File: src/rtl/i2c_reg_target.sv
// I2C target with a 7-bit address and a byte-wide register port of 2^REG_AW entries.
// The pointer auto-increments with wrap. Repeated START keeps the pointer, so pointer-then-read works.
module i2c_reg_target #(
    parameter logic [6:0]  I2C_ADDRESS = 7'h49,
    parameter int unsigned REG_AW      = 4,
    parameter int unsigned SYNC_STAGES = 2
) (
    input  logic              clock,
    input  logic              reset_n,
    input  logic              scl_in,
    input  logic              sda_in,
    output logic              sda_oe,
    output logic              wr_en,
    output logic [REG_AW-1:0] wr_addr,
    output logic [7:0]        wr_data,
    output logic [REG_AW-1:0] rd_addr,
    input  logic [7:0]        rd_data,
    output logic              rd_en,
    output logic              busy
);

    typedef enum logic [3:0] {
        StIdle, StAddr, StAddrAck, StPtr, StPtrAck,
        StWdata, StWdataAck, StRdata, StRdataAck, StIgnore
    } state_e;

    localparam logic [REG_AW-1:0] PTR_ONE = REG_AW'(1);

    logic [SYNC_STAGES-1:0] r_scl_sync, r_sda_sync;
    logic                   r_scl_prev, r_sda_prev;
    state_e                 r_state, w_state_nxt;
    logic [3:0]             r_bit_cnt, w_cnt_nxt;
    logic [6:0]             r_rx, w_rx_nxt;
    logic [6:0]             r_tx, w_tx_nxt;
    logic [REG_AW-1:0]      r_ptr, w_ptr_nxt;
    logic                   r_rw, w_rw_nxt;
    logic                   r_flag, w_flag_nxt;
    logic                   r_nack, w_nack_nxt;
    logic                   r_sda_oe, w_oe_nxt;
    logic                   r_wr_en, w_wr_en_nxt;
    logic [REG_AW-1:0]      r_wr_addr, w_wr_addr_nxt;
    logic [7:0]             r_wr_data, w_wr_data_nxt;
    logic                   r_rd_en, w_rd_en_nxt;
    logic                   r_busy, w_busy_nxt;

    logic w_scl, w_sda, w_scl_rise, w_scl_fall, w_start, w_stop;
    logic [7:0] w_byte;

    // Synchronisers reset to 1 (idle bus) so reset release never fakes an edge.
    always_ff @(posedge clock or negedge reset_n) begin
        if (!reset_n) begin
            r_scl_sync <= '1;
            r_sda_sync <= '1;
            r_scl_prev <= 1'b1;
            r_sda_prev <= 1'b1;
        end else begin
            r_scl_sync <= {r_scl_sync[SYNC_STAGES-2:0], scl_in};
            r_sda_sync <= {r_sda_sync[SYNC_STAGES-2:0], sda_in};
            r_scl_prev <= w_scl;
            r_sda_prev <= w_sda;
        end
    end

    assign w_scl      = r_scl_sync[SYNC_STAGES-1];
    assign w_sda      = r_sda_sync[SYNC_STAGES-1];
    assign w_scl_rise = w_scl & ~r_scl_prev;
    assign w_scl_fall = ~w_scl & r_scl_prev;
    // START/STOP need SCL high on both sides, so a simultaneous SCL rise is a data bit.
    assign w_start    = r_sda_prev & ~w_sda & r_scl_prev & w_scl;
    assign w_stop     = ~r_sda_prev & w_sda & r_scl_prev & w_scl;
    assign w_byte     = {r_rx, w_sda};

    always_comb begin
        w_state_nxt   = r_state;
        w_cnt_nxt     = r_bit_cnt;
        w_rx_nxt      = r_rx;
        w_tx_nxt      = r_tx;
        w_ptr_nxt     = r_ptr;
        w_rw_nxt      = r_rw;
        w_flag_nxt    = r_flag;
        w_nack_nxt    = r_nack;
        w_oe_nxt      = r_sda_oe;
        w_wr_en_nxt   = 1'b0;
        w_wr_addr_nxt = r_wr_addr;
        w_wr_data_nxt = r_wr_data;
        w_rd_en_nxt   = 1'b0;
        w_busy_nxt    = r_busy;

        if (w_stop) begin
            w_state_nxt = StIdle;
            w_cnt_nxt   = 4'd0;
            w_flag_nxt  = 1'b0;
            w_oe_nxt    = 1'b0;
            w_busy_nxt  = 1'b0;
        end else if (w_start) begin
            w_state_nxt = StAddr;
            w_cnt_nxt   = 4'd0;
            w_flag_nxt  = 1'b0;
            w_oe_nxt    = 1'b0;
        end else begin
            case (r_state)
                StAddr, StPtr, StWdata: begin
                    if (w_scl_rise) begin
                        w_rx_nxt  = w_byte[6:0];
                        w_cnt_nxt = r_bit_cnt + 4'd1;
                        if (r_bit_cnt == 4'd7) begin
                            w_cnt_nxt = 4'd0;
                            if (r_state == StAddr) begin
                                if (w_byte[7:1] == I2C_ADDRESS) begin
                                    w_state_nxt = StAddrAck;
                                    w_busy_nxt  = 1'b1;
                                    w_rw_nxt    = w_byte[0];
                                end else begin
                                    w_state_nxt = StIgnore;
                                    w_busy_nxt  = 1'b0;
                                end
                            end else if (r_state == StPtr) begin
                                w_ptr_nxt   = w_byte[REG_AW-1:0];
                                w_state_nxt = StPtrAck;
                            end else begin
                                w_wr_en_nxt   = 1'b1;
                                w_wr_addr_nxt = r_ptr;
                                w_wr_data_nxt = w_byte;
                                w_ptr_nxt     = r_ptr + PTR_ONE;
                                w_state_nxt   = StWdataAck;
                            end
                        end
                    end
                end
                StAddrAck, StPtrAck, StWdataAck: begin
                    // r_flag marks that the ACK slot is open; the next SCL fall closes it.
                    if (w_scl_fall) begin
                        if (!r_flag) begin
                            w_flag_nxt = 1'b1;
                            w_oe_nxt   = 1'b1;
                        end else begin
                            w_flag_nxt = 1'b0;
                            w_oe_nxt   = 1'b0;
                            w_cnt_nxt  = 4'd0;
                            if (r_state == StAddrAck && r_rw) begin
                                w_state_nxt = StRdata;
                                w_tx_nxt    = rd_data[6:0];
                                w_oe_nxt    = ~rd_data[7];
                                w_rd_en_nxt = 1'b1;
                            end else if (r_state == StAddrAck) begin
                                w_state_nxt = StPtr;
                            end else begin
                                w_state_nxt = StWdata;
                            end
                        end
                    end
                end
                StRdata: begin
                    if (w_scl_rise) begin
                        w_cnt_nxt = r_bit_cnt + 4'd1;
                    end else if (w_scl_fall) begin
                        if (r_bit_cnt == 4'd8) begin
                            w_oe_nxt    = 1'b0;
                            w_cnt_nxt   = 4'd0;
                            w_state_nxt = StRdataAck;
                        end else begin
                            w_oe_nxt = ~r_tx[6];
                            w_tx_nxt = {r_tx[5:0], 1'b0};
                        end
                    end
                end
                StRdataAck: begin
                    if (w_scl_rise) begin
                        w_nack_nxt = w_sda;
                        w_flag_nxt = 1'b1;
                        w_ptr_nxt  = r_ptr + PTR_ONE;
                    end else if (w_scl_fall && r_flag) begin
                        w_flag_nxt = 1'b0;
                        if (r_nack) begin
                            w_state_nxt = StIgnore;
                        end else begin
                            w_state_nxt = StRdata;
                            w_tx_nxt    = rd_data[6:0];
                            w_oe_nxt    = ~rd_data[7];
                            w_rd_en_nxt = 1'b1;
                        end
                    end
                end
                default: ;
            endcase
        end
    end

    always_ff @(posedge clock or negedge reset_n) begin
        if (!reset_n) begin
            r_state   <= StIdle;
            r_bit_cnt <= 4'd0;
            r_rx      <= '0;
            r_tx      <= '0;
            r_ptr     <= '0;
            r_rw      <= 1'b0;
            r_flag    <= 1'b0;
            r_nack    <= 1'b0;
            r_sda_oe  <= 1'b0;
            r_wr_en   <= 1'b0;
            r_wr_addr <= '0;
            r_wr_data <= '0;
            r_rd_en   <= 1'b0;
            r_busy    <= 1'b0;
        end else begin
            r_state   <= w_state_nxt;
            r_bit_cnt <= w_cnt_nxt;
            r_rx      <= w_rx_nxt;
            r_tx      <= w_tx_nxt;
            r_ptr     <= w_ptr_nxt;
            r_rw      <= w_rw_nxt;
            r_flag    <= w_flag_nxt;
            r_nack    <= w_nack_nxt;
            r_sda_oe  <= w_oe_nxt;
            r_wr_en   <= w_wr_en_nxt;
            r_wr_addr <= w_wr_addr_nxt;
            r_wr_data <= w_wr_data_nxt;
            r_rd_en   <= w_rd_en_nxt;
            r_busy    <= w_busy_nxt;
        end
    end

    assign sda_oe  = r_sda_oe;
    assign wr_en   = r_wr_en;
    assign wr_addr = r_wr_addr;
    assign wr_data = r_wr_data;
    assign rd_addr = r_ptr;
    assign rd_en   = r_rd_en;
    assign busy    = r_busy;

endmodule

File: config.mk
export PLATFORM = asap7
export DESIGN_NAME = i2c_reg_target
export DESIGN_NICKNAME = d
export VERILOG_FILES = /design/src/rtl/i2c_reg_target.sv
export SDC_FILE = /design/constraint.sdc
export NUM_CORES = 1
export LEC_CHECK = 0
export BUFFER_PORTS_ARGS = -buffer_cell BUFx2_ASAP7_75t_R
export CAP_MARGIN = 25
export CORE_AREA = 1 1 12.8 15.9
export CORNER = TC
export DETAILED_ROUTE_END_ITERATION = 8
export DIE_AREA = 0 0 13.8 16.9
export GPL_ROUTABILITY_DRIVEN = 0
export PLACE_DENSITY = 0.51
export SLEW_MARGIN = 0
export SYNTH_ARGS = -nofsm -noshare
export SYNTH_HDL_FRONTEND = slang
export SYNTH_SLANG_ARGS = --single-unit
export TNS_END_PERCENT = 30
File: constraint.sdc
# times in ps, capacitances in fF
create_clock -name clock -period 380 [get_ports clock]
set_input_delay 19 -clock clock [delete_from_list [all_inputs] [get_ports clock]]
set_output_delay 19 -clock clock [all_outputs]
set_load 0.5 [all_outputs]
---- After elaboration in Yosys (flattened, before gate mapping) ----
Cells that the tools add are included.
word-level totals
  register bits after elaboration ......... 51
  latch bits .............................. 0
  memory bits (writable) .................. 0
  ROM bits ................................ 0
  input bits .............................. 12
  output and inout bits ................... 20
  word-level logic and storage cells ...... 187
  memories kept ........................... 0
cells by class
  add/sub/neg operators ................... 2
  multiply operators ...................... 0
  divide/modulo/power cells ............... 0
  order comparisons ....................... 0
  equal/unequal tests ..................... 38
  shifts and indexed selects .............. 0
  muxes and demuxes ....................... 86
  bitwise operators ....................... 18
  reduce and logical (&&, ||, !) cells .... 25
operators by type and width
  cell                                                 number
  two-way mux 4 bit                                    28
  two-way mux 7 bit                                    9
  inequality test 4 bit, second input constant         10
  two-way mux 1 bit                                    39
  AND reduction 7 bit                                  4
  inequality test 2 bit, second input constant         13
  case mux 7 bit (3 select lines)                      1
  equality test 4 x 3 -> 1 bit, second input constant  5
  case mux 4 bit (4 select lines)                      1
  inequality test 5 bit, second input constant         3
  case mux 4 bit (3 select lines)                      1
  AND reduction 12 bit                                 1
  NOT 1 bit                                            10
  AND reduction 10 bit                                 1
  nonzero test 2 bit                                   5
  nonzero test 5 bit                                   2
  adder 4 x 1 -> 4 bit, second input constant          2
  bitwise AND 1 bit                                    8
  equality test 4 x 2 -> 1 bit, second input constant  2
  equality test 4 bit, second input constant           2
  case mux 4 bit (2 select lines)                      1
  AND reduction 4 bit                                  2
  equality test 7 bit, second input constant           1
  two-way mux 3 bit                                    2
  13 further kinds                                     16

---- Longest topological paths before layout ----
Gate-level depths: netlist (run 1).
  depth after elaboration ................. 8
  mapped depth ............................ 9
  gate-level depth less buffers ........... 6

---- Worst setup path after synthesis (run 1) ----
Ideal clock, no wire load.
  kind .................................... flip-flop to flip-flop
  from .................................... reg r_state[2]
  to ...................................... reg r_tx[1]
  setup time .............................. 27.2 ps
  arrival time ............................ 289.3 ps
  required time ........................... 352.8 ps
  slack ................................... 63.5 ps
  stages on the path, launching flop included .. 7
  path through ............................ DFFASRHQNx1 > OR2x6 > OR3x2 > AO22x1 > OA211x2 > OA211x2 > AOI21x1
between the ends
  word-level cells in the longest chain between the ends .. 4
  elaborated cells on any way between the ends .. 19
  classes of those cells .................. eq/ne (14); mux (1); reduce/logical (4)
RTL lines
  item                                                                                 RTL line  RTL
  from (decl)                                                                          31        state_e r_state, w_state_nxt;
  from (signal assigned)                                                               191       r_state <= StIdle;
  from (signal assigned)                                                               206       r_state <= w_state_nxt;
  equality test 4 x 2 -> 1 bit / equality test 4 x 3 -> 1 bit (equally long branches)  101, 140
  OR reduction 3 bit / logical AND 1 bit (equally long branches)                       101, 140
  inequality test 2 bit (no line) / nonzero test 3 bit (equally long branches)         n/a
  AND reduction 12 bit (no line)                                                       n/a
  to (signal assigned)                                                                 209       r_tx <= w_tx_nxt;
  to (decl)                                                                            34        logic [6:0] r_tx, w_tx_nxt;
Several ways; a longest one is shown, not always the timed one.
A chain may end at the register's enable or synchronous reset.

---- Worst setup path after layout (run 1) ----
  from .................................... reg r_state[2]
  to ...................................... reg r_state[1]
between the ends
  word-level cells in the longest chain between the ends .. 8
  elaborated cells on any way between the ends .. 33
  classes of those cells .................. eq/ne (17); mux (11); reduce/logical (5)
RTL lines
  item                                                           RTL line  RTL
  equality test 4 x 2 -> 1 bit (on tied branches)                n/a
  two-way mux 3 bit, or another cell as far along                145       end else if (r_state == StAddrAck) begin
  two-way mux 3 bit / two-way mux 4 bit (equally long branches)  140, 108
  two-way mux 4 bit (on tied branches)                           133, 106
  two-way mux 4 bit (on tied branches)                           132, 103
  case mux 4 bit (4 select lines)                                101       case (r_state)
  two-way mux 4 bit                                              95        end else if (w_start) begin
  two-way mux 4 bit                                              89        if (w_stop) begin
Several ways; a longest one is shown, not always the timed one. The select of a mux whose other input is x is not followed.

==> metrics.md, run 1 <==
| Metric | Value |
|---|---|
| Yosys warnings | `1` |
| Pwr per Cell Area | `13400 nW/um2` |
| Leak | `35.2 nW` |
| Flop pwr share | `38.4%` |
| Total routed wirelength | `824 um` |
| Slew at the pin with the worst max-slew slack | `239 ps` |
| Clock Sinks | `51` |
| Final TNS setup | `0 ps` |
| CTS tree | `done` |
| Num CTS Buffers | `5` |
| Critical path arrival | `397 ps` |
| Post-DP HPWL | `597 um` |
| Top cells by area, synth | `DFFASRHQNx1 (46%), OA21x2 (7.3%), NAND2x1 (6.0%)` |
| Post-cts sizing count | `0` |
| Required @ worst endpoint | `424 ps` |
| Via count | `2980` |
| Logic gate share of total power | `49.6%` |
| DR WL M3 | `426 um` |
| Max Cap Violations | `0` |
| Post-synthesis area per instance | `0.143 um2` |
| Mapped Cells | `294` |
| Clk root buf | `BUFx4` |
| Pre-antenna DRT Iters | `4` |
| Drt drc | `0` |
| Core footprint | `172 um2` |
| CP max FO | `15` |
| Nature of the critical path startpoint | `register` |
| Final Setup Violations | `0` |
| Number of buffer and inverter stages on the critical path | `1` |
| Final Core Density | `29.6%` |
| Die H | `16.9 um` |
| Fin. max-slew vios | `0` |
| Clk Latency, worst-skew pair | `61 ps` |
| Post-CTS Hold Buffers | `13` |
| Max_slew headroom | `25.4%` |
| Total track usage | `4.46%` |
| Synth Cell Area | `42.1 um2` |
| M2 Routed Length | `323 um` |
| Post-synth top area share | `45.9%` |
| Clock power share | `12.1%` |
| Seq cells post-synth | `51` |
| Port Buffers | `31` |
| Dominant synthesized flop cell | `DFFASRHQNx1` |
| Unique cell type count in the Yosys netlist | `37` |
| Cell repeated most along the worst path | `NAND2x1` |
| # diodes | `0` |
| CP Cell Sequence | `OR2x6 -> OR3x2 -> BUFx3 -> NAND2x1 -> AOI21x1 -> NAND2x1 -> AO21x1` |
| Period Utilization, post-route | `92.8%` |
| Worst Skew | `4.20 ps` |
| Seq/Total Area, Yosys | `45.9%` |
| Vias in the first global route | `2756` |
| Placement Rows | `54` |
| Worst Setup Path Type | `register to register` |
| Worst vdd ir | `2.34 mV` |
| FMAX | `2840 MHz` |
| # IOs | `32` |
| RSZ-0062 raised after global routing | `false` |
| Leading area contributor after synthesis | `DFFASRHQNx1` |
| Pin count of the biggest net entering global routing | `52` |
| Share of post-route cells with drive strength above 1 | `33.1%` |
| GRT overflow | `0` |
| Sw Ratio | `41.5%` |
| Placed Instances | `476` |
| Asr flop ratio synth | `100%` |
| Vias/cell | `5.98` |
| Total die area | `233 um2` |
| R2R setup slack | `28 ps` |
| Die W | `13.8 um` |
| Element type at the critical path end | `register` |
| Slowest-stage cell, CP | `DFFASRHQNx1` |
| Initial Utilization | `24.5%` |
| Post-route ant nets | `0` |
| Layout Cells excl Fill | `498` |
| First-pass GRT wire length | `1350 um` |
| Clock Pin Slew Worst Setup and Hold Paths | `30 ps` |
| Layout Nets | `401` |
| Syn-to-layout area delta | `20.7%` |
| Pint | `397 uW` |
| Post-CTS setup buffers | `0` |
| HP Class | `input port to asynchronous set/reset pin` |
| Commonest non-fill, non-tap cells in the layout | `DFFASRHQNx1 (51), TIEHIx1 (51), BUFx2 (45)` |
| Slowest Stage Delay on Critical Path | `89 ps` |
| WL/cell | `1.65 um` |
| Final hold viol count | `0` |
| Status | `completed` |
| Max Root-Sink Buffers | `2` |
| Crit path time final | `352 ps` |
| DR iter-0 viols | `48` |
| M4 wire length | `61 um` |
| H-Tree Depth | `2` |
| NetSw | `282 uW` |
| Crit path max-delay family | `simple AND/OR/NAND/NOR gates` |
==> power groups by stage <==
stage / combinational [mW] / clock (mW) / sequential, mW
2_1_floorplan: 0.304 / 0 / 0.248
3_3_place_gp: 0.332 / 0 / 0.266
3_5_place_dp: 0.333 / 0 / 0.266
4_1_cts: 0.337 / 0.0859 / 0.261
5_1_grt: 0.354 / 0.0908 / 0.266
6_report: 0.337 / 0.0821 / 0.261
==> through the flow <==
step	setup slack (ps)	power, mW	instance area (um2)	hold slack [ps]
final	27.5	0.679	50.9	2.48
after global routing	18.6	0.711	50.9	1.29
after CTS	29.1	0.684	50.8	0.0566
after detailed placement	33.2	0.599	49.1	24.5
after global placement	41.4	0.598	49.1	24.6
after floorplan	63.5	0.551	44.3	-7.67
==> cell type report <==
cell class                 instances  area (um2)
timing repair buffer              51        3.81
clock inverter                     3       0.233
fill                             782         121
inverter                          39        1.72
tap                              108        3.15
multi-input combinational        190        19.9
tie                               51        2.23
sequential                        51        19.3
clock buffer                       5       0.510
==> routing by layer <==
| metal | part of all wire [%] | GRT usage, % |
|---|---|---|
| M5 | 1.6 | 1.08 |
| M6 | 0 | 0 |
| M4 | 7.4 | 1.85 |
| M7 | 0 | 0 |
| M2 | 39 | 9.46 |
| M3 | 52 | 9.29 |
==> registers in the layout (all words and copies together), names as in the netlist, 2 cells and up <==
| signal | count |
|---|---|
| r_scl_sync | 2 |
| r_state | 4 |
| r_tx | 7 |
| wr_data | 8 |
| r_sda_sync | 2 |
| r_bit_cnt | 4 |
| rd_addr | 4 |
| wr_addr | 4 |
| r_rx | 7 |
==> synthesized netlist by cell type, types with 5 or more instances <==
master	n
AOI21x1	19
BUFx3	6
OA211x2	10
BUFx2	5
INVx1	38
AND3x1	9
OR3x1	12
OA21x2	30
OR2x2	5
DFFASRHQNx1	51
AND2x2	16
AO21x1	11
AO32x1	8
NOR2x1	7
NAND2x1	29
OAI21x1	7
==> worst register-to-register path, stage by stage (launching register included) <==
cell	delay, ps
DFFASRHQNx1	89
OR2x6	42
OR3x2	53
BUFx3	42
NAND2x1	23
AOI21x1	26
NAND2x1	36
AO21x1	25
==> path summary, 6_finish.rpt <==
path                       cells past startpoint           from            end
hold / removal                                 1        reset_n     wr_addr[0]
max in group asynchronous                      1        reset_n  r_scl_sync[1]
min in group clock                             4         sda_in  r_sda_sync[0]
setup / recovery                               7     r_state[2]     r_state[1]
hold reg to reg                                1  r_sda_sync[0]  r_sda_sync[1]
setup reg to reg                               7     r_state[2]     r_state[1]
==> kinds of logic after synthesis <==
kind of cell           share of synthesized area (%)
AO/OA/AOI/OAI                                   25.5
XOR/XNOR                                       0.381
AND/OR/NAND/NOR                                 21.3
other                                          0.104
flip-flops                                      45.9
buffers and inverters                           6.82
Note: power is estimated with default switching activity, not from simulation.
==> inputs of run 2 (changes only) <==
--- a/config.mk
+++ b/config.mk
@@ -13,7 +13,6 @@
 export DIE_AREA = 0 0 13.8 16.9
 export GPL_ROUTABILITY_DRIVEN = 0
 export PLACE_DENSITY = 0.51
-export SLEW_MARGIN = 0
 export SYNTH_ARGS = -nofsm -noshare
 export SYNTH_HDL_FRONTEND = slang
 export SYNTH_SLANG_ARGS = --single-unit
==> constraint.sdc (replaced) <==
# times in ps, capacitances in fF
create_clock -name clock -period 380 [get_ports clock]
set_input_delay 76 -clock clock [delete_from_list [all_inputs] [get_ports clock]]
set_output_delay 76 -clock clock [all_outputs]
set_load 0.5 [all_outputs]
==> metrics.md, run 2 (same netlist as run 1, synthesis figures left out) <==
| Metric | Value |
|---|---|
| Slowest-stage cell, CP | `DFFASRHQNx1` |
| Clk root buf | `BUFx4` |
| Max Cap Violations | `0 (unchanged)` |
| Placement Rows | `54 (unchanged)` |
| Required @ worst endpoint | `427 ps (+3 ps)` |
| Max Root-Sink Buffers | `2 (unchanged)` |
| Drt drc | `0 (unchanged)` |
| Nature of the critical path startpoint | `register` |
| Pwr per Cell Area | `13600 nW/um2 (+1.4%)` |
| Commonest non-fill, non-tap cells in the layout | `DFFASRHQNx1 (51), TIEHIx1 (51), INVx1 (38)` |
| Total die area | `233 um2 (unchanged)` |
| First-pass GRT wire length | `1350 um (unchanged)` |
| Clock power share | `12.0% (about the same)` |
| Layout Nets | `388 (-3.2%)` |
| Core footprint | `172 um2 (unchanged)` |
| CP max FO | `15 (unchanged)` |
| Crit path time final | `349 ps (-3.17 ps)` |
| Max FFs per register | `8 (unchanged)` |
| Period Utilization, post-route | `91.9% (-0.84 points)` |
| Worst Skew | `3.66 ps (-0.532 ps)` |
| Clk Latency, worst-skew pair | `60 ps (about the same)` |
| Cell repeated most along the worst path | `NAND2x1` |
| Worst setup margin | `30.7 ps (+3.17 ps)` |
| NetSw | `281 uW (-0.40%)` |
| R2R setup slack | `31 ps (+3 ps)` |
| Flop pwr share | `38.6% (+0.2 points)` |
| H-Tree Depth | `2 (unchanged)` |
| GRT overflow | `0 (unchanged)` |
| Status | `completed` |
| Slew at the pin with the worst max-slew slack | `157 ps (-82.0 ps)` |
| WL/cell | `1.66 um (+0.56%)` |
| Port Buffers | `31 (unchanged)` |
| DR iter-0 viols | `67 (+40%)` |
| Total track usage | `4.45% (-0.0096 points)` |
| Post-DP HPWL | `620 um (+3.8%)` |
| Pint | `396 uW (-0.42%)` |
| HP Class | `input port to register` |
| Die W | `13.8 um (unchanged)` |
| Post-CTS setup buffers | `0 (unchanged)` |
| Final TNS setup | `0 ps (unchanged)` |
| DP Area | `49.2 um2 (+0.18%)` |
| Logic gate share of total power | `49.4% (-0.2 points)` |
| Via count | `2871 (-3.7%)` |
| Element type at the critical path end | `register` |
| Pin count of the biggest net entering global routing | `35 (-33%)` |
| # diodes | `0 (unchanged)` |
| Clock Pin Slew Worst Setup and Hold Paths | `29 ps (about the same)` |
| Power Total | `677 uW (-0.41%)` |
| Post-route ant nets | `0 (unchanged)` |
| Share of post-route cells with drive strength above 1 | `30.8% (-2.3 points)` |
| CTS tree | `done` |
| Pre-CTS setup slack | `36.7 ps (+3.55 ps)` |
| Initial Utilization | `24.5% (unchanged)` |
| Total routed wirelength | `807 um (-2.1%)` |
| Post-CTS Hold Buffers | `0 (-13)` |
| RSZ-0062 raised after global routing | `false` |
| Die H | `16.9 um (unchanged)` |
| Vias/cell | `5.92 (-1.1%)` |
| Final Setup Violations | `0 (unchanged)` |
| Final hold viol count | `0 (unchanged)` |
| # IOs | `32 (unchanged)` |
| Vias in the first global route | `2655 (-3.7%)` |
| Post-cts sizing count | `0 (unchanged)` |
| Worst vdd ir | `2.35 mV (+0.83%)` |
| Worst Setup Path Type | `register to register` |
| Syn-to-layout area delta | `18.5%` |
| Post-route cell area | `49.9 um2 (-1.8%)` |
| Sw Ratio | `41.5% (about the same)` |
| Clock Sinks | `51 (unchanged)` |
| Critical path arrival | `396 ps (about the same)` |
| Num CTS Buffers | `5 (unchanged)` |
| Fin. max-slew vios | `0 (unchanged)` |
| Leak | `34.3 nW (-2.4%)` |
| Max_slew headroom | `51.0% (+26 points)` |
| Pre-antenna DRT Iters | `3 (-1)` |
| CP Cell Sequence | `OR2x6 -> OR3x2 -> BUFx3 -> NAND2x1 -> AOI21x1 -> NAND2x1 -> AO21x1` |
| FMAX | `2860 MHz (+0.91%)` |
| Slowest Stage Delay on Critical Path | `88 ps (about the same)` |
==> run 2: stage by stage <==
step | hold WS, ps | util, % | cells
after floorplan | 46.6 | - | 344
after global placement | 46.9 | 28.7 | 477
after detailed placement | 47.2 | 28.7 | 477
after CTS | 10.1 | 29.1 | 485
after global routing | 7.37 | 29.1 | 485
final | 12.5 | 29.1 | 485
==> run 2: cell type report <==
class	count	area (um2)
well taps	108	3.15
tie cells	51	2.23
flip-flops and latches	51	19.3
repair buffers	38	2.87
clock inverters	3	0.233
multi-input cells	190	19.9
inverters	39	1.72
fillers	796	122
clock buffers	5	0.510
==> run 2: critical path: cells and delay by family (launching register included) <==
kind	cells	cell delay, ps
compound gates	2	52
simple gates	4	152
buf+inv	1	40
flops	1	88
==> run 2: layer usage <==
metal	wire (um)	vias up	track usage, %
M1	-	1126	-
M6	0	0	0
M3	416	111	9.33
M7	0	-	0
M5	13	0	1.08
M2	324	1620	9.44
M4	54	14	1.77
==> run 2: power groups by stage <==
stage | Combinational, mW | Sequential (mW) | Clock (mW)
global placement | 0.333 | 0.266 | 0
floorplan | 0.304 | 0.248 | 0
global route | 0.354 | 0.266 | 0.0889
finish | 0.334 | 0.261 | 0.0815
detailed placement | 0.334 | 0.266 | 0
CTS | 0.335 | 0.261 | 0.0842
==> run 2: final timing paths <==
kind / startpoint / end / cells after the start
worst max-delay path: r_state[2] / r_state[1] / 7
min in group asynchronous: reset_n / wr_addr[1] / 1
worst min register to register: r_sda_sync[0] / r_sda_sync[1] / 1
worst min-delay path: sda_in / r_sda_sync[0] / 1
worst max register to register: r_state[2] / r_state[1] / 7
max in group asynchronous: reset_n / rd_en / 2
==> inputs of run 3 (changes only) <==
--- a/config.mk
+++ b/config.mk
@@ -5,6 +5,7 @@
 export SDC_FILE = /design/constraint.sdc
 export NUM_CORES = 1
 export LEC_CHECK = 0
+export ABC_CLOCK_PERIOD_IN_PS = 380
 export BUFFER_PORTS_ARGS = -buffer_cell BUFx2_ASAP7_75t_R
 export CAP_MARGIN = 25
 export CORE_AREA = 1 1 12.8 15.9
@@ -12,7 +13,7 @@
 export DETAILED_ROUTE_END_ITERATION = 8
 export DIE_AREA = 0 0 13.8 16.9
 export GPL_ROUTABILITY_DRIVEN = 0
-export PLACE_DENSITY = 0.51
+export HOLD_SLACK_MARGIN = 15.0
 export SYNTH_ARGS = -nofsm -noshare
 export SYNTH_HDL_FRONTEND = slang
 export SYNTH_SLANG_ARGS = --single-unit
==> metrics.md, run 3 (same netlist as run 1, synthesis figures left out) <==
| Metric | Value |
|---|---|
| DR iter-0 viols | `66 (-1.5%)` |
| Num CTS Buffers | `5 (unchanged)` |
| Total die area | `233 um2 (unchanged)` |
| Vias/cell | `6.03 (+1.9%)` |
| Nature of the critical path startpoint | `register` |
| Drt drc | `0 (unchanged)` |
| Placement Rows | `54 (unchanged)` |
| RSZ-0062 raised after global routing | `false` |
| Port Buffers | `31 (unchanged)` |
| Core footprint | `172 um2 (unchanged)` |
| WL/cell | `1.59 um (-4.3%)` |
| Fill cells | `780 (-2.0%)` |
| Clk root buf | `BUFx4` |
| Post-CTS setup buffers | `0 (unchanged)` |
| Crit path max-delay family | `simple AND/OR/NAND/NOR gates` |
| Required @ worst endpoint | `426 ps (about the same)` |
| Slowest Stage Delay on Critical Path | `95 ps (+6 ps)` |
| Number of buffer and inverter stages on the critical path | `2 (+1)` |
| Pwr per Cell Area | `13700 nW/um2 (+1.0%)` |
| Syn-to-layout area delta | `18.8%` |
| Slowest-stage cell, CP | `DFFASRHQNx1` |
| Die W | `13.8 um (unchanged)` |
| Final TNS setup | `0 ps (unchanged)` |
| # IOs | `32 (unchanged)` |
| Worst Setup Path Type | `register to register` |
| Commonest non-fill, non-tap cells in the layout | `DFFASRHQNx1 (51), TIEHIx1 (51), INVx1 (38)` |
| CP max FO | `15 (unchanged)` |
| Max FFs per register | `8 (unchanged)` |
| Final hold viol count | `0 (unchanged)` |
| Die H | `16.9 um (unchanged)` |
| Post-DP HPWL | `584 um (-5.7%)` |
| Pre-antenna DRT Iters | `4 (+1)` |
| Max Root-Sink Buffers | `2 (unchanged)` |
| Worst Skew | `4.14 ps (+0.472 ps)` |
| Worst setup margin | `29.2 ps (-1.52 ps)` |
| CP Cell Sequence | `INVx2 -> OR3x2 -> BUFx3 -> NAND2x1 -> AOI21x1 -> NAND2x1 -> AO21x1` |
| Total routed wirelength | `772 um (-4.3%)` |
| Pin count of the biggest net entering global routing | `32 (-8.6%)` |
| FMAX | `2850 MHz (-0.43%)` |
| Initial Utilization | `24.5% (unchanged)` |
| Clock Pin Slew Worst Setup and Hold Paths | `28 ps (about the same)` |
| Clock Sinks | `51 (unchanged)` |
| Post-route ant nets | `0 (unchanged)` |
| Final hold slack | `26.0 ps (+13.5 ps)` |
| Vias in the first global route | `2701 (+1.7%)` |
| Via count | `2925 (+1.9%)` |
| Clk Latency, worst-skew pair | `60 ps (about the same)` |
| Share of post-route cells with drive strength above 1 | `30.8% (unchanged)` |
| # diodes | `0 (unchanged)` |
| Element type at the critical path end | `register` |
| Status | `completed` |
| Total track usage | `4.13% (-0.31 points)` |
| Max Cap Violations | `0 (unchanged)` |
| Period Utilization, post-route | `92.3% (+0.40 points)` |
| Critical path arrival | `396 ps (about the same)` |
| First-pass GRT wire length | `1280 um (-4.8%)` |
| Final Setup Violations | `0 (unchanged)` |
| Slew at the pin with the worst max-slew slack | `111 ps (-45.4 ps)` |
| HP Class | `input port to asynchronous set/reset pin` |
| Max_slew headroom | `65.2% (+14 points)` |
| Leak | `34.4 nW (+0.39%)` |
| Cell repeated most along the worst path | `NAND2x1` |
| Layout Nets | `388 (unchanged)` |
| Crit path time final | `351 ps (+1.52 ps)` |
| GRT overflow | `0 (unchanged)` |
| H-Tree Depth | `2 (unchanged)` |
| Worst vdd ir | `2.61 mV (+11%)` |
| Pre-CTS setup slack | `35.2 ps (-1.56 ps)` |
| Fin. max-slew vios | `0 (unchanged)` |
| CTS tree | `done` |
-- run 3: repair_timing --
item	4_1_cts	5_1_grt
hold buffers	2	0
gates resized for setup	0	0
hold endpoints to repair	2	0
-- run 3: per-layer routing --
metal | up-vias | GRT usage (%) | wire length, um
M6 | 0 | 0 | 0
M5 | 0 | 0.920 | 14
M1 | 1126 | - | -
M2 | 1629 | 9.07 | 307
M4 | 23 | 1.55 | 68
M3 | 147 | 8.56 | 382
M7 | - | 0 | 0
-- run 3: cell type report --
cell class / instances / area (um2) / share of cell area [%]
Clock buffer: 6 / 0.714 / 1.43
Clock inverter: 2 / 0.175 / 0.350
Inverter: 39 / 1.72 / 3.44
Multi-Input combinational cell: 190 / 19.9 / 39.7
Sequential cell: 51 / 19.3 / 38.6
Tap cell: 108 / 3.15 / 6.29
Tie cell: 51 / 2.23 / 4.46
Timing Repair Buffer: 38 / 2.84 / 5.68
-- run 3: path summary, 6_finish.rpt --
path                       cells past startpoint       endpoint  slack (ps)     startpoint
min reg2reg                                    1  r_sda_sync[1]          42  r_sda_sync[0]
max                                            7     r_state[1]          29     r_state[3]
max in group asynchronous                      2     wr_data[0]         255        reset_n
min                                            1        r_tx[0]          26        reset_n
max reg2reg                                    7     r_state[1]          29     r_state[3]
min in group clock                             2  r_sda_sync[0]          30         sda_in
-- run 3: through the flow --
step	cells	instance area, um2	util (%)	power (mW)
6_report	485	50.0	29.2	0.685
5_1_grt	485	50.0	29.2	0.714
4_1_cts	485	50.0	29.2	0.688
3_5_place_dp	475	49.0	28.6	0.596
3_3_place_gp	475	49.0	28.6	0.594
2_1_floorplan	344	44.3	-	0.551
-- run 3: worst reg2reg max path, stage delays in order (launching register included) --
cell and delay, ps:
DFFASRHQNx1 95, INVx2 32, OR3x2 57, BUFx3 42
NAND2x1 22, AOI21x1 27, NAND2x1 36, AO21x1 26
-- run 3: power breakdown --
part           switching (mW)  internal, mW
logic                   0.166         0.164
clock network          0.0539        0.0378
registers              0.0606         0.202
